## src/rtl/surf_rackctl_mphy_if.sv

```systemverilog
// Transaction bus between the rackctl bridge (master) and the RACKctl PHY engine (slave).
interface surf_rackctl_mphy_if #(
    parameter int ADDR_BITS = 24,
    parameter int DATA_BITS = 32
);
    logic                 mode_i;
    logic [ADDR_BITS-1:0] txn_addr_i;
    logic [DATA_BITS-1:0] txn_data_i;
    logic                 txn_start_i;
    logic [DATA_BITS-1:0] txn_resp_o;
    logic                 txn_done_o;
    logic                 txn_err_o;
    logic                 txn_perr_o;
    logic                 mode_o;

    // Handshake: txn_start_i is a 1-clk strobe with addr/data/mode valid alongside it; the master
    // holds addr/data until txn_done_o or txn_err_o pulses. There is no ready: a strobe while busy is dropped.
    modport master (
        output mode_i, txn_addr_i, txn_data_i, txn_start_i,
        input  txn_resp_o, txn_done_o, txn_err_o, txn_perr_o, mode_o
    );
    modport slave (
        input  mode_i, txn_addr_i, txn_data_i, txn_start_i,
        output txn_resp_o, txn_done_o, txn_err_o, txn_perr_o, mode_o
    );
endinterface

```

## src/rtl/surf_rackctl_mphy.sv

```systemverilog
// RACKctl PHY engine, TURFIO side: serialises bridge transactions on the half-duplex line,
// captures the SURF response, checks parity and re-issues on timeout/parity failure.
module surf_rackctl_mphy #(
    parameter int ADDR_BITS       = 24,
    parameter int DATA_BITS       = 32,
    parameter int TURNAROUND_CLKS = 128,
    parameter int TIMEOUT_CLKS    = 128,
    parameter int MAX_RETRY       = 1
) (
    input  logic                sysclk_i,
    input  logic                rst_i,
    surf_rackctl_mphy_if.slave  bus,
    output logic                rack_out_o,
    output logic                rack_tri_o,
    output logic                rack_ce_o,
    input  logic                rack_in_i,
    output logic [3:0]          state_o
);
    localparam int TXW     = ADDR_BITS + DATA_BITS;
    localparam int M1      = (TURNAROUND_CLKS > TIMEOUT_CLKS) ? TURNAROUND_CLKS : TIMEOUT_CLKS;
    localparam int M2      = (ADDR_BITS > DATA_BITS + 1) ? ADDR_BITS : DATA_BITS + 1;
    localparam int M3      = (M1 > M2) ? M1 : M2;
    localparam int CNT_MAX = (M3 > 5) ? M3 : 5;
    localparam int CW      = $clog2(CNT_MAX + 1);
    localparam int RW      = (MAX_RETRY < 1) ? 1 : $clog2(MAX_RETRY + 1);

    typedef enum logic [3:0] {
        S_IDLE0, S_IDLE1, S_PRE, S_ADDR, S_DATA, S_PAR, S_TA0,
        S_POST, S_START, S_CAP, S_DONE, S_FAIL, S_TA1
    } state_t;

    state_t               state_q, state_d;
    logic [CW-1:0]        cnt_q, cnt_d;
    logic [RW-1:0]        retry_q, retry_d;
    logic [TXW-1:0]       tx_q, tx_d;
    logic [DATA_BITS-1:0] rx_q, rx_d, resp_q, resp_d;
    logic                 mode_q, mode_d, par_q, par_d, is_read_q, is_read_d;
    logic                 switch_q, switch_d, pend_q, pend_d, rerun_q, rerun_d, perr_q, perr_d;
    logic                 can_retry;

    assign can_retry = (retry_q < RW'(MAX_RETRY));

    always_ff @(posedge sysclk_i) begin
        if (rst_i) begin
            state_q   <= S_IDLE0;
            cnt_q     <= '0;
            retry_q   <= '0;
            tx_q      <= '0;
            rx_q      <= '0;
            resp_q    <= '0;
            mode_q    <= 1'b0;
            par_q     <= 1'b0;
            is_read_q <= 1'b0;
            switch_q  <= 1'b0;
            pend_q    <= 1'b0;
            rerun_q   <= 1'b0;
            perr_q    <= 1'b0;
        end else begin
            state_q   <= state_d;
            cnt_q     <= cnt_d;
            retry_q   <= retry_d;
            tx_q      <= tx_d;
            rx_q      <= rx_d;
            resp_q    <= resp_d;
            mode_q    <= mode_d;
            par_q     <= par_d;
            is_read_q <= is_read_d;
            switch_q  <= switch_d;
            pend_q    <= pend_d;
            rerun_q   <= rerun_d;
            perr_q    <= perr_d;
        end
    end

    always_comb begin
        state_d   = state_q;
        retry_d   = retry_q;
        tx_d      = tx_q;
        rx_d      = rx_q;
        resp_d    = resp_q;
        mode_d    = mode_q;
        par_d     = par_q;
        is_read_d = is_read_q;
        switch_d  = switch_q;
        pend_d    = pend_q;
        rerun_d   = rerun_q;
        perr_d    = perr_q;
        case (state_q)
            S_IDLE0, S_IDLE1: begin
                // A mode change outranks a start; the start is parked and issued once the new mode is idle.
                if (bus.mode_i != mode_q) begin
                    pend_d = pend_q | bus.txn_start_i;
                    if (mode_q) begin
                        mode_d  = 1'b0;
                        state_d = S_DONE;
                    end else begin
                        switch_d = 1'b1;
                        state_d  = S_TA0;
                    end
                end else if (bus.txn_start_i || pend_q) begin
                    pend_d    = 1'b0;
                    retry_d   = '0;
                    is_read_d = mode_q | bus.txn_addr_i[ADDR_BITS-1];
                    tx_d      = {bus.txn_addr_i, bus.txn_data_i};
                    par_d     = 1'b0;
                    state_d   = mode_q ? S_POST : S_PRE;
                end
            end
            S_PRE: if (cnt_q == CW'(4)) state_d = S_ADDR;
            S_ADDR: begin
                tx_d  = tx_q << 1;
                par_d = par_q ^ tx_q[TXW-1];
                if (cnt_q == CW'(ADDR_BITS - 1)) state_d = is_read_q ? S_PAR : S_DATA;
            end
            S_DATA: begin
                tx_d  = tx_q << 1;
                par_d = par_q ^ tx_q[TXW-1];
                if (cnt_q == CW'(DATA_BITS - 1)) state_d = S_PAR;
            end
            S_PAR: state_d = S_TA0;
            S_TA0: begin
                if (cnt_q == CW'(TURNAROUND_CLKS - 1)) begin
                    if (switch_q) begin
                        switch_d = 1'b0;
                        mode_d   = 1'b1;
                        state_d  = S_DONE;
                    end else begin
                        state_d = S_POST;
                    end
                end
            end
            S_POST: begin
                if (rack_in_i) begin
                    state_d = S_START;
                end else begin
                    perr_d  = 1'b0;
                    state_d = S_FAIL;
                end
            end
            S_START: begin
                if (!rack_in_i) begin
                    state_d = is_read_q ? S_CAP : S_DONE;
                end else if (cnt_q == CW'(TIMEOUT_CLKS - 1)) begin
                    perr_d  = 1'b0;
                    state_d = S_FAIL;
                end
            end
            S_CAP: begin
                // Last CAP clock carries the parity bit: 1 when the data word holds an even number of ones.
                if (cnt_q == CW'(DATA_BITS)) begin
                    if (rack_in_i == ~^rx_q) begin
                        resp_d  = rx_q;
                        state_d = S_DONE;
                    end else begin
                        perr_d  = 1'b1;
                        state_d = S_FAIL;
                    end
                end else begin
                    rx_d = {rx_q[DATA_BITS-2:0], rack_in_i};
                end
            end
            S_DONE: state_d = mode_q ? S_IDLE1 : S_TA1;
            S_FAIL: begin
                if (can_retry) begin
                    retry_d = retry_q + RW'(1);
                    if (mode_q) begin
                        state_d = S_POST;
                    end else begin
                        rerun_d = 1'b1;
                        state_d = S_TA1;
                    end
                end else begin
                    state_d = mode_q ? S_IDLE1 : S_TA1;
                end
            end
            S_TA1: begin
                if (cnt_q == CW'(TURNAROUND_CLKS - 1)) begin
                    if (rerun_q) begin
                        rerun_d = 1'b0;
                        tx_d    = {bus.txn_addr_i, bus.txn_data_i};
                        par_d   = 1'b0;
                        state_d = S_PRE;
                    end else begin
                        state_d = S_IDLE0;
                    end
                end
            end
            default: state_d = S_IDLE0;
        endcase
        cnt_d = (state_d != state_q) ? '0 : cnt_q + CW'(1);
    end

    always_comb begin
        rack_out_o = 1'b1;
        rack_tri_o = 1'b0;
        rack_ce_o  = 1'b0;
        case (state_q)
            S_PRE:          rack_out_o = ~cnt_q[0];
            S_ADDR, S_DATA: rack_out_o = tx_q[TXW-1];
            S_PAR:          rack_out_o = ~par_q;
            S_TA0, S_POST, S_START, S_CAP, S_IDLE1: begin
                rack_tri_o = 1'b1;
                rack_ce_o  = 1'b1;
            end
            S_DONE:         rack_tri_o = 1'b1;
            S_FAIL:         rack_tri_o = mode_q;
            default: ;
        endcase
    end

    assign bus.txn_resp_o = resp_q;
    assign bus.txn_done_o = (state_q == S_DONE);
    assign bus.txn_err_o  = (state_q == S_FAIL) && !can_retry;
    assign bus.txn_perr_o = (state_q == S_FAIL) && !can_retry && perr_q;
    assign bus.mode_o     = mode_q;
    assign state_o        = state_q;
endmodule

```

## src/flat_wrapper.sv

```systemverilog
// flat-port wrapper written by rule: the top's interface ports become plain ports
module surf_rackctl_mphy_flat 
#(
    parameter int ADDR_BITS       = 24,
    parameter int DATA_BITS       = 32,
    parameter int TURNAROUND_CLKS = 128,
    parameter int TIMEOUT_CLKS    = 128,
    parameter int MAX_RETRY       = 1
)
  (sysclk_i, rst_i, rack_out_o, rack_tri_o, rack_ce_o, rack_in_i, state_o, bus_mode_i, bus_txn_addr_i, bus_txn_data_i, bus_txn_start_i, bus_txn_resp_o, bus_txn_done_o, bus_txn_err_o, bus_txn_perr_o, bus_mode_o);
  surf_rackctl_mphy_if #(.ADDR_BITS(ADDR_BITS), .DATA_BITS(DATA_BITS)) bus_i ();
  input  logic sysclk_i;
  input  logic rst_i;
  output logic rack_out_o;
  output logic rack_tri_o;
  output logic rack_ce_o;
  input  logic rack_in_i;
  output logic [3:0] state_o;
  input wire logic [$bits(bus_i.mode_i)-1:0] bus_mode_i;
  input wire logic [$bits(bus_i.txn_addr_i)-1:0] bus_txn_addr_i;
  input wire logic [$bits(bus_i.txn_data_i)-1:0] bus_txn_data_i;
  input wire logic [$bits(bus_i.txn_start_i)-1:0] bus_txn_start_i;
  output wire logic [$bits(bus_i.txn_resp_o)-1:0] bus_txn_resp_o;
  output wire logic [$bits(bus_i.txn_done_o)-1:0] bus_txn_done_o;
  output wire logic [$bits(bus_i.txn_err_o)-1:0] bus_txn_err_o;
  output wire logic [$bits(bus_i.txn_perr_o)-1:0] bus_txn_perr_o;
  output wire logic [$bits(bus_i.mode_o)-1:0] bus_mode_o;
  assign bus_i.mode_i = bus_mode_i;
  assign bus_i.txn_addr_i = bus_txn_addr_i;
  assign bus_i.txn_data_i = bus_txn_data_i;
  assign bus_i.txn_start_i = bus_txn_start_i;
  assign bus_txn_resp_o = bus_i.txn_resp_o;
  assign bus_txn_done_o = bus_i.txn_done_o;
  assign bus_txn_err_o = bus_i.txn_err_o;
  assign bus_txn_perr_o = bus_i.txn_perr_o;
  assign bus_mode_o = bus_i.mode_o;
  surf_rackctl_mphy #(.ADDR_BITS(ADDR_BITS), .DATA_BITS(DATA_BITS), .TURNAROUND_CLKS(TURNAROUND_CLKS), .TIMEOUT_CLKS(TIMEOUT_CLKS), .MAX_RETRY(MAX_RETRY)) u_core (.sysclk_i(sysclk_i), .rst_i(rst_i), .bus(bus_i), .rack_out_o(rack_out_o), .rack_tri_o(rack_tri_o), .rack_ce_o(rack_ce_o), .rack_in_i(rack_in_i), .state_o(state_o));
endmodule
```

## config.mk

```make
export PLATFORM = asap7
export DESIGN_NAME = surf_rackctl_mphy_flat
export DESIGN_NICKNAME = d
export VERILOG_FILES = /design/src/rtl/surf_rackctl_mphy_if.sv /design/src/rtl/surf_rackctl_mphy.sv /design/src/flat_wrapper.sv
export SDC_FILE = /design/constraint.sdc
export NUM_CORES = 1
export LEC_CHECK = 0
export BUFFER_PORTS_ARGS = -buffer_cell BUFx2_ASAP7_75t_R
export CAP_MARGIN = 5
export CELL_PAD_IN_SITES_DETAIL_PLACEMENT = 0
export CELL_PAD_IN_SITES_GLOBAL_PLACEMENT = 1
export CORE_MARGIN = 1
export CORE_UTILIZATION = 30
export CORNER = WC
export DETAILED_ROUTE_END_ITERATION = 6
export PLACE_DENSITY = 0.69
export SYNTH_ARGS = -nofsm -noshare
export SYNTH_HDL_FRONTEND = slang
export SYNTH_SLANG_ARGS = --single-unit
```

## constraint.sdc

```tcl
# times in ps, capacitances in fF
create_clock -name sysclk_i -period 790 [get_ports sysclk_i]
set_input_delay 158 -clock sysclk_i [delete_from_list [all_inputs] [get_ports sysclk_i]]
set_output_delay 158 -clock sysclk_i [all_outputs]
set_load 1 [all_outputs]
```

# Yosys cells after proc, flatten, opt, wreduce, memory -nomap -nowiden
# Index checks and enable logic that the tools add are counted.
totals:
  reg_bits: 140
classes:
  addsub: 2
  n_eq_ne: 35
  bitwise: 7
  magnitude_cmp: 1
  reduce_logical: 27
  muxes: 53
op_table:
  columns: ["op", "count"]
  rows:
  - ["2-to-1 mux 56 bit", 4]
  - ["case mux 56 bit (3 select lines)", 1]
  - ["2-to-1 mux 4 bit", 15]
  - ["case mux 4 bit (12 select lines)", 1]
  - ["XNOR reduction 32 bit", 1]
  - ["== test 4 bit (second input constant)", 5]
  - ["2-to-1 mux 1 bit", 20]
  - ["inequality test 2 x 1 -> 1 bit (second input constant)", 9]
  - ["== test 4 x 3 -> 1 bit (second input constant)", 4]
  - ["== test 8 x 5 -> 1 bit (second input constant)", 2]
  - ["AND reduction 4 bit", 4]
  - ["inequality test 2 bit (second input constant)", 6]
  - ["case mux 1 bit (2 select lines)", 5]
  - ["case mux 1 bit (3 select lines)", 3]
  - ["adder 8 x 1 -> 8 bit (second input constant)", 1]
  - ["== test 4 x 2 -> 1 bit (second input constant)", 2]
  - ["== test 8 x 3 -> 1 bit (second input constant)", 1]
  - ["== test 8 x 6 -> 1 bit (second input constant)", 1]
  - ["== test 8 x 7 -> 1 bit (second input constant)", 1]
  - ["nonzero test 2 bit", 4]
  - ["2-to-1 mux 2 bit", 3]
  - ["AND reduction 3 bit", 2]
  - ["AND reduction 6 bit", 1]
  - ["nonzero test 3 bit", 2]
  - ["19 further kinds", 27]

# Logic depth before layout (Yosys ltp)
# Gate-level depths: netlist (run 1).
depth:
  word_depth: 7
  depth_mapped: 11

# Worst setup path before layout (run 1)
# OpenSTA, ideal clock, no wires.
synth_path:
  path_type: "input to register"
  start: "input port rack_in_i"
  end: "register u_core.resp_q[15] (netlist: u_core.bus.txn_resp_o[15])"
  n_path_buf: 2
  setup_slack_ps: 171.2
  stages: 10
  arrival_time_ps: 591.3
  t_required_ps: 762.4
  cell_sequence: "XNOR2x2 -> XNOR2x2 -> XNOR2x2 -> XNOR2x1 -> XNOR2x1 -> XNOR2x2 -> NAND2x1 -> BUFx2 -> OA211x2 -> BUFx2"
synth_between:
  elab_chain_len: 2
synth_lines:
  columns: ["item", "line", "text"]
  rows:
  - ["start: declaration", "flat_wrapper.sv:17", "input logic rack_in_i;"]
  - ["== test 1 bit", "surf_rackctl_mphy.sv:151", "if (rack_in_i == ~^rx_q) begin"]
  - ["AND reduction 3 bit (no source line)", null, null]
  - ["end signal: assignment", "surf_rackctl_mphy.sv:64", "resp_q <= resp_d;"]
  - ["end: declaration", "surf_rackctl_mphy.sv:36", "logic [DATA_BITS-1:0] rx_q, rx_d, resp_q, resp_d;"]
# Every way passes these cells.
# A chain may end at the register's enable or synchronous reset.

# Worst setup path in the final report (run 1)
layout_path:
  start: "register u_core.state_q[3] (netlist: u_core.state_o[3])"
  end: "output port rack_tri_o"
layout_between:
  elab_chain_len: 3
layout_lines:
  columns: ["item", "line", "text"]
  rows:
  - ["start: declaration", "surf_rackctl_mphy.sv:32", "state_t state_q, state_d;"]
  - ["start signal: assignment", "surf_rackctl_mphy.sv:59", "state_q <= state_d;"]
  - ["== test 4 bit (tied with other cells)", "surf_rackctl_mphy.sv:197", "case (state_q)"]
  - ["OR reduction 6 bit (no source line)", null, null]
  - ["case mux 1 bit (2 select lines) (*)", "surf_rackctl_mphy.sv:197", null]
  - ["end: declaration", "flat_wrapper.sv:15", "output logic rack_tri_o;"]
# Mark *: on every way between the ends. The rest lies on a longest branch, timed or not.

==> results.json, run 1 <==
{
  "grt_max_degree": 65,
  "totalWireLength_um": 2050,
  "finalCritPeriodShare_pct": 85.4,
  "p_leak_uw": 1.50,
  "multi_input_area_um2": 54.2,
  "hold_path_class": "in2reg",
  "synth_area_leaders": "DFFHQNx1, OA211x2, AOI211x1, BUFx2, NAND2x1",
  "rows": 70,
  "crit_fanout": 15,
  "clkSinkCount": 140,
  "end_kind": "primary output",
  "track_usage_pct": 5.77,
  "area_growth_pct": 9.56,
  "synth_warnings": 1,
  "gp_congestion": 0.518,
  "top_layer": "M5",
  "numCtsBuffers": 17,
  "synth.distinct_cells": 35,
  "drc_errors": 0,
  "wl_m3_um": 908,
  "syn_area_um2": 108,
  "ctsResizeCount": 0,
  "fin_cells": 990,
  "final_cell_mix": "DFFHQNx1, OA211x2, BUFx2, NAND2x1, INVx1",
  "diodes": 0,
  "synth_top_flop_cell": "DFFHQNx1",
  "tritoncts": "built",
  "post-route-min-period_ps": 675,
  "dp_hpwl_um": 1400,
  "crit_type": "reg2out",
  "die-area_um2": 441,
  "rsz0062_at_grt": "no",
  "final.setup.tns_ps": 0,
  "wl_per_cell_um": 2.07,
  "ios": 104,
  "startpoint_type": "register",
  "final_nets": 898,
  "drive_gt1_share_pct": 40.1,
  "dieWidth_um": 21.0,
  "synth_compound_area_share_pct": 29.0,
  "via_per_inst": 6.99,
  "core-area_um2": 358,
  "slew_violations": 0,
  "postCtsHoldBufs": 0,
  "die_h_um": 21.0,
  "clkTransAtPathRegs_ps": 25,
  "tightest_slew_ps": 263,
  "initialDrtViolationCount": 241,
  "fmax_mhz": 1480,
  "layout_commonest_cell": "DFFHQNx1",
  "syn_area_per_cell_um2": 0.131,
  "max_slew_margin_pct": 17.7,
  "synthArstFlopShare_pct": 0,
  "synth-xor-area-share_pct": 5.51,
  "synthSimpleGateAreaFrac_pct": 15.5,
  "cts.path.max_buffers": 2,
  "placed_cells": 958,
  "yosysTopAreaCellShare_pct": 37.7,
  "grt_pass1_vias": 6495,
  "grt_pass1_wl_um": 3270,
  "finalHoldViolations": 0,
  "floorplan.initialDensity_pct": 30.3,
  "synth_comb_area_leader": "compound AO/OA/AOI/OAI gates",
  "num_vias": 6924,
  "clock_latency_ps": 127,
  "synthAdderAreaFrac_pct": 0,
  "vdd_drop_max_mv": 1.41,
  "final_antenna_net_count": 0,
  "holdPathStages": 3,
  "yosys.area.top_type": "DFFHQNx1",
  "overflow": 0,
  "cts_setup_buffers": 0,
  "ff_latch_area_um2": 40.8,
  "dr.pass1.iters": 4,
  "cap_violations": 0,
  "wl_m2_um": 882,
  "wl_m4_um": 187,
  "root_buffer": "BUFx4",
  "syn_nets": 890,
  "status": "completed",
  "ys_seq_elements": 140,
  "powerDensity_nw_per_um2": 4260,
  "cts_max_level": 4,
  "io_buffers": 103,
  "synth-seq-area-share_pct": 37.7,
  "postSynthCellCount": 829,
  "fin_worst_skew_ps": 10.4,
  "required_ps": 632,
  "setup_viol": 0,
  "n_fill_cell": 1633,
  "crit_arrival_ps": 517,
  "ff2ff_path_depth": 8
}
[stage by stage]
| step | area [um^2] | utilization (%) | hold slack [ps] | setup slack [ps] | total power (uW) |
|---|---|---|---|---|---|
| 2_1_floorplan | 108 | - | 81.0 | 171 | 305 |
| 3_3_place_gp | 112 | 31.2 | 83.2 | 121 | 319 |
| 3_5_place_dp | 112 | 31.2 | 83.2 | 115 | 319 |
| 4_1_cts | 119 | 33.2 | 80.0 | 117 | 510 |
| 5_1_grt | 119 | 33.2 | 77.8 | 90.9 | 522 |
| 6_report | 119 | 33.2 | 82.8 | 115 | 506 |
[synthesized netlist by cell type, types with 5 or more instances]
library cell,n
AND2x2,14
AND3x1,15
AND4x1,5
AND5x1,5
AO21x1,38
AOI211x1,58
AOI21x1,5
BUFx2,124
DFFHQNx1,140
INVx1,91
NAND2x1,102
NOR2x1,12
OA211x2,124
OA21x2,8
OAI21x1,8
OR3x1,12
OR4x1,5
XNOR2x2,29
XOR2x2,5
[layout make-up]
type / count / area share, %
flip-flops and latches: 140 / 34.4
inverters: 92 / 3.41
repair buffers: 116 / 7.35
well taps: 140 / 3.44
clock inverters: 9 / 1.30
clock buffers: 23 / 4.50
multi-input cells: 470 / 45.6
[per-layer routing]
| layer | vias to the layer above | GRT usage [%] |
|---|---|---|
| M1 | 2818 | - |
| M2 | 3735 | 14.1 |
| M3 | 305 | 10.1 |
| M4 | 66 | 2.61 |
| M5 | 0 | 1.74 |
| M6 | 0 | 0 |
| M7 | - | 0 |
[final timing paths]
kind | startpoint | end | slack (ps)
hold / removal | bus_mode_i | u_core.bus.mode_o$_SDFFE_PP0P_ | 83
setup reg to reg | u_core.state_o[1]$_SDFF_PP0_ | u_core.tx_q[23]$_SDFFE_PP0P_ | 125
setup / recovery | u_core.state_o[3]$_SDFF_PP0_ | rack_tri_o | 115
hold reg to reg | u_core.tx_q[9]$_SDFFE_PP0P_ | u_core.tx_q[9]$_SDFFE_PP0P_ | 84
[logic make-up (layout without fill, tap and decap cells)]
| kind of cell | count (synthesis) | after routing |
|---|---|---|
| AO/OA/AOI/OAI | 249 | 249 |
| flip-flops | 140 | 140 |
| AND/OR/NAND/NOR | 184 | 184 |
| XOR/XNOR | 37 | 37 |
| buffers and inverters | 219 | 240 |
[power by group]
group          switching [uW]  internal (uW)
registers                12.9            198
clock network            73.6            119
logic                    54.4           46.7
total                     141            364
[registers in the layout (all words and copies together), names as in the netlist]
register and cells:
u_core.bus.mode_o 1, u_core.bus.txn_resp_o 32, u_core.cnt_q 8, u_core.is_read_q 1, u_core.par_q 1, u_core.pend_q 1, u_core.perr_q 1, u_core.rerun_q 1
u_core.retry_q 1, u_core.rx_q 32, u_core.state_o 4, u_core.switch_q 1, u_core.tx_q 56
[worst max-delay path, cell delays in order, from the launching register on]
cell,delay (ps)
DFFHQNx1,150
NOR2x1,62
AND3x1,54
AND2x2,41
OR3x1,48
BUFx2,34
(Power assumes the default switching activity.)
==> inputs of run 2 (changes only) <==
--- a/config.mk
+++ b/config.mk
@@ -5,6 +5,7 @@
 export SDC_FILE = /design/constraint.sdc
 export NUM_CORES = 1
 export LEC_CHECK = 0
+export ABC_AREA = 1
 export BUFFER_PORTS_ARGS = -buffer_cell BUFx2_ASAP7_75t_R
 export CAP_MARGIN = 5
 export CELL_PAD_IN_SITES_DETAIL_PLACEMENT = 0
==> constraint.sdc (replaced) <==
# times in ps, capacitances in fF
create_clock -name sysclk_i -period 765 [get_ports sysclk_i]
set_input_delay 153 -clock sysclk_i [delete_from_list [all_inputs] [get_ports sysclk_i]]
set_output_delay 153 -clock sysclk_i [all_outputs]
set_load 1 [all_outputs]
==> run 2 against run 1 <==
Non-clock buffer count stayed put. Clock power grew 2%. Final cell count up 15%. Total power up 39%. Synthesized cell count grew 19%. Sequential power is 19% higher. Critical path depth increased by 1. Sequential share of layout area shrank 2.5 points.
==> results.json, run 2 <==
{
  "status": "completed",
  "overflow": 0,
  "layout_commonest_cell": "DFFHQNx1",
  "wl_m2_um": 988,
  "cp_num_buf_inv": 2,
  "finalHoldViolations": 0,
  "core-area_um2": 394,
  "required_ps": 612,
  "syn_nets": 1051,
  "die_h_um": 22.0,
  "yosys.area.top_type": "DFFHQNx1",
  "clkSinkCount": 140,
  "drc_errors": 0,
  "wl_m4_um": 154,
  "synth_area_leaders": "DFFHQNx1, OA211x2, NAND2x1, BUFx2, NOR2x1",
  "max_stage_delay_ps": 141,
  "wl_per_cell_um": 1.90,
  "fin_worst_skew_ps": 7.57,
  "root_buffer": "BUFx4",
  "area_growth_pct": 6.52,
  "synth.distinct_cells": 33,
  "gp_congestion": 0.562,
  "power_frac_seq_pct": 35.6,
  "cts.path.max_buffers": 2,
  "end_kind": "primary output",
  "synth_top_flop_cell": "DFFHQNx1",
  "via_per_inst": 6.45,
  "hold_path_class": "in2reg",
  "power_frac_clock_pct": 27.9,
  "slew_violations": 0,
  "wl_m3_um": 958,
  "syn_area_per_cell_um2": 0.121,
  "max_slew_margin_pct": 35.9,
  "rr_startpoint": "u_core.rx_q[20]$_SDFFE_PP0P_",
  "postSynthCellCount": 990,
  "place_area_um2": 122,
  "rows": 73,
  "dp_hpwl_um": 1510,
  "final_cell_mix": "DFFHQNx1, NAND2x1, BUFx2, INVx1, OA211x2",
  "cp_top_family": "simple AND/OR/NAND/NOR gates",
  "grt_pass1_wl_um": 3420,
  "top_register": "u_core.tx_q",
  "cp_slowest_cell": "DFFHQNx1",
  "vdd_drop_max_mv": 2.10,
  "cts_max_level": 4,
  "final_antenna_net_count": 0,
  "setup_slack_ps": 54.9,
  "ctsResizeCount": 0,
  "final_nets": 1038,
  "final_area_um2": 128,
  "startpoint_type": "register",
  "hp-start": "rst_i",
  "ff_latch_area_um2": 40.8,
  "track_usage_pct": 5.52,
  "initialDrtViolationCount": 176,
  "crit_arrival_ps": 557,
  "tightest_slew_ps": 205,
  "p_comb_share_pct": 36.4,
  "num_vias": 7323,
  "dr.pass1.iters": 3,
  "totalWireLength_um": 2150,
  "switching_share_pct": 33.2,
  "synthTopCellsByCount": "DFFHQNx1, NAND2x1, BUFx2",
  "clkTransAtPathRegs_ps": 23,
  "crit_type": "reg2out",
  "numCtsBuffers": 17,
  "fmax_mhz": 1410,
  "final.setup.tns_ps": 0,
  "grt_max_degree": 65,
  "crit_fanout": 10,
  "powerDensity_nw_per_um2": 5510,
  "rsz0062_at_grt": "no",
  "p_sw_uw": 234,
  "post-place-ws_ps": 136,
  "grt_pass1_vias": 6831,
  "floorplan.initialDensity_pct": 30.5,
  "synth-seq-area-share_pct": 34.0,
  "syn_area_um2": 120,
  "multi_input_area_um2": 62.6,
  "die-area_um2": 485,
  "cts_setup_buffers": 0,
  "clock_latency_ps": 126,
  "ys_seq_elements": 140,
  "drive_gt1_share_pct": 37.4,
  "rrSetupSlack_ps": 132,
  "crit_path_start": "u_core.state_o[2]$_SDFF_PP0_",
  "setup_viol": 0,
  "dieWidth_um": 22.0,
  "cap_violations": 0,
  "largest_reg_flops": 56,
  "io_buffers": 103,
  "synthArstFlopShare_pct": 0,
  "diodes": 0,
  "p_int_uw": 469,
  "postCtsHoldBufs": 0,
  "synth_warnings": 1,
  "path_cells": "NOR2x1, INVx1, NOR2x2, OR4x1, OR3x1, BUFx2",
  "synth_most_common_cell": "DFFHQNx1",
  "p_leak_uw": 1.73,
  "finalCritPeriodShare_pct": 92.8,
  "ios": 104,
  "yosysTopAreaCellShare_pct": 34.0,
  "post-route-min-period_ps": 710,
  "tritoncts": "built",
  "n_fill_cell": 1848
}
## run 2: cell count changes after synthesis, sizes merged, moves of 6 or more
cell,previous run,this run
BUF,127,148
AOI211,58,1
NOR2,12,120
NAND3,1,8
XNOR2,32,4
NOR3,0,10
AND2,14,43
OAI21,8,39
XOR2,5,33
NAND2,102,122
AO21,38,64
OA211,124,93
AOI21,5,11
INV,92,111
## run 2: path summary, 6_finish.rpt
path | cells after the start | endpoint
worst min register to register | 1 | u_core.perr_q$_SDFFE_PP0P_
worst min-delay path | 2 | u_core.state_o[3]$_SDFF_PP0_
worst max-delay path | 6 | rack_tri_o
worst max register to register | 11 | u_core.bus.txn_resp_o[16]$_SDFFE_PP0P_
## run 2: cells by family (layout without fill, tap and decap cells)
family / count (synthesis) / in the layout / synth area share, %
DFF: 140 / 140 / 34.0
xor gates and xnor gates: 37 / 37 / 4.94
buffers and inverters: 259 / 258 / 14.0
and+or+nand+nor: 335 / 335 / 27.4
AOI/OAI and AO/OA: 219 / 219 / 19.8
## run 2: layout make-up
class | count | share of cell area (%)
repair buffers | 116 | 7.13
inverters | 111 | 3.93
flip-flops and latches | 140 | 31.9
clock inverters | 5 | 0.308
multi-input cells | 591 | 48.9
clock buffers | 26 | 4.52
well taps | 146 | 3.33
## run 2: worst register-to-register path, delay by kind of cell, from the launching register on
kind	cells	stage delay (ps)
AO/OA/AOI/OAI	1	18
flip-flops	1	98
XOR/XNOR	3	185
buffers and inverters	1	78
AND/OR/NAND/NOR	6	229
## run 2: per-layer routing
layer | part of all wire [%] | up-vias | global-route usage [%]
M1 | - | 3070 | -
M2 | 46 | 3942 | 13.5
M3 | 45 | 254 | 9.91
M4 | 7.2 | 57 | 2.06
M5 | 2.3 | 0 | 1.60
M6 | 0 | 0 | 0
M7 | 0 | - | 0
## run 2: stage by stage
stage | instances | util, % | hold slack [ps] | power (uW)
2_1_floorplan | 990 | - | 75.5 | 531
3_3_place_gp | 1104 | 30.9 | 78.7 | 515
3_5_place_dp | 1104 | 30.9 | 81.0 | 515
4_1_cts | 1135 | 32.5 | 57.1 | 712
5_1_grt | 1135 | 32.5 | 53.0 | 734
6_report | 1135 | 32.5 | 62.6 | 705
## run 2: power groups by stage
stage | Sequential (uW) | Clock, uW | Combinational [uW]
detailed placement | 257 | 0 | 257
floorplan | 251 | 0 | 279
CTS | 251 | 201 | 259
global route | 253 | 207 | 274
finish | 251 | 197 | 257
global placement | 257 | 0 | 257
==> inputs of run 3 (changes only) <==
--- a/config.mk
+++ b/config.mk
@@ -8,13 +8,11 @@
 export ABC_AREA = 1
 export BUFFER_PORTS_ARGS = -buffer_cell BUFx2_ASAP7_75t_R
 export CAP_MARGIN = 5
-export CELL_PAD_IN_SITES_DETAIL_PLACEMENT = 0
-export CELL_PAD_IN_SITES_GLOBAL_PLACEMENT = 1
 export CORE_MARGIN = 1
 export CORE_UTILIZATION = 30
 export CORNER = WC
 export DETAILED_ROUTE_END_ITERATION = 6
-export PLACE_DENSITY = 0.69
+export PLACE_DENSITY = 0.59
 export SYNTH_ARGS = -nofsm -noshare
 export SYNTH_HDL_FRONTEND = slang
 export SYNTH_SLANG_ARGS = --single-unit
==> run 3 against run 2 <==
Worst setup slack got worse by 3.9 ps. Total power decreased by 1.2%. Non-clock buffer count decreased by 1. Count of clock-buffer cells in the layout decreased by 5. Worst hold slack got worse by 6.2 ps. Sequential share of layout area increased by 0.069 points. Clock power decreased by 3%. Register-to-register slack improved by 24 ps. Global-route usage increased by 0.11 points. Fmax decreased by 0.54%. Critical path type unchanged.
==> results.json, run 3 (synthesis gave the netlist of run 2 again) <==
{
  "die-area_um2": 485,
  "track_usage_pct": 5.63,
  "wl_per_cell_um": 1.90,
  "fin_worst_skew_ps": 9.57,
  "grt_max_degree": 65,
  "dp_hpwl_um": 1510,
  "floorplan.initialDensity_pct": 30.5,
  "vdd_drop_max_mv": 3.29,
  "slew_violations": 0,
  "grt_pass1_vias": 6930,
  "wl_m4_um": 176,
  "clock_latency_ps": 130,
  "ios": 104,
  "ctsResizeCount": 0,
  "setup_slack_ps": 51.1,
  "path_cells": "INVx3, NAND2x1, NOR2x1, NAND2x1, OA211x2, AO221x1, BUFx2",
  "die_h_um": 22.0,
  "core-area_um2": 394,
  "critical_path.most_common_cell": "NAND2x1",
  "rows": 73,
  "crit_fanout": 8,
  "max_stage_delay_ps": 129,
  "gp_congestion": 0.576,
  "cp_slowest_cell": "DFFHQNx1",
  "dieWidth_um": 22.0,
  "totalWireLength_um": 2150,
  "drc_errors": 0,
  "p_leak_uw": 1.72,
  "finalCritPeriodShare_pct": 93.3,
  "wl_m2_um": 958,
  "layout_commonest_cell": "DFFHQNx1",
  "dr.pass1.iters": 5,
  "overflow": 0,
  "final.setup.tns_ps": 0,
  "clkSinkCount": 140,
  "rsz0062_at_grt": "no",
  "diodes": 0,
  "initialDrtViolationCount": 168,
  "wl_m3_um": 965,
  "end_kind": "primary output",
  "fmax_mhz": 1400,
  "crit_type": "reg2out",
  "drive_gt1_share_pct": 37.4,
  "ff2ff_path_depth": 8,
  "grt_pass1_wl_um": 3470,
  "crit_arrival_ps": 561,
  "cts.path.max_buffers": 2,
  "cts_max_level": 4,
  "cts_setup_buffers": 0,
  "top_register": "u_core.tx_q",
  "hold_path_class": "in2reg",
  "postCtsHoldBufs": 0,
  "powerDensity_nw_per_um2": 5450,
  "placed_cells": 1103,
  "numCtsBuffers": 17,
  "cap_violations": 0,
  "io_buffers": 103,
  "required_ps": 612,
  "setup_viol": 0,
  "post-place-ws_ps": 156,
  "largest_reg_flops": 56,
  "tightest_slew_ps": 237,
  "via_per_inst": 6.50,
  "fin_cells": 1135,
  "tritoncts": "built",
  "startpoint_type": "register",
  "final_cell_mix": "DFFHQNx1, NAND2x1, BUFx2, INVx1, OA211x2",
  "area_growth_pct": 6.29,
  "holdPathStages": 2,
  "status": "completed",
  "final_nets": 1037,
  "num_vias": 7380,
  "clkTransAtPathRegs_ps": 26,
  "finalHoldViolations": 0,
  "post-route-min-period_ps": 714,
  "final_antenna_net_count": 0,
  "root_buffer": "BUFx4",
  "max_slew_margin_pct": 25.8
}
[run 3: cell types whose count changed in the layout (fill, tap and decap cells not counted), sizes merged]
cell / change
CKINVDC: +1
INV: +5
BUF: -6
[run 3: cell type report]
class                      instances  area, um^2
clock inverter                    11        1.31
inverter                         111        5.03
clock buffer                      21        4.88
tap                              146        4.26
timing repair buffer             115        8.84
multi-input combinational        591        62.6
fill                            1864         266
sequential                       140        40.8
[run 3: worst max-delay path, delay by kind of cell, from the launching register on]
family                 cells  cell delay (ps)
buffers and inverters      2               80
DFF                        1              129
AOI/OAI and AO/OA          2               89
and+or+nand+nor            3              131
[run 3: power breakdown]
part | internal (uW) | switching [uW] | total (uW)
clock network | 114 | 77.6 | 192
logic | 113 | 139 | 253
registers | 225 | 25.3 | 251
[run 3: per-stage QoR]
| stage | total power, uW | area [um^2] | util, % | hold WS [ps] |
|---|---|---|---|---|
| final | 697 | 128 | 32.4 | 56.4 |
| after global routing | 726 | 128 | 32.4 | 47.4 |
| after floorplan | 531 | 120 | - | 75.5 |
| after detailed placement | 511 | 122 | 30.9 | 79.2 |
| after CTS | 703 | 128 | 32.4 | 51.7 |
| after global placement | 510 | 122 | 30.9 | 79.5 |
[run 3: worst paths after layout]
check / from / endpoint / slack, ps
setup reg to reg: u_core.state_o[1]$_SDFF_PP0_ / u_core.tx_q[38]$_SDFFE_PP0P_ / 157
hold reg to reg: u_core.perr_q$_SDFFE_PP0P_ / u_core.perr_q$_SDFFE_PP0P_ / 78
setup / recovery: u_core.state_o[1]$_SDFF_PP0_ / rack_out_o / 51
hold / removal: rst_i / u_core.state_o[3]$_SDFF_PP0_ / 56
[run 3: layer usage]
metal | up-vias | part of all wire (%) | global-route usage, %
M7 | - | 0 | 0
M6 | 0 | 0 | 0
M5 | 0 | 2.5 | 1.48
M4 | 64 | 8.2 | 2.49
M3 | 281 | 45 | 10.2
M2 | 3966 | 44 | 13.4
M1 | 3069 | - | -
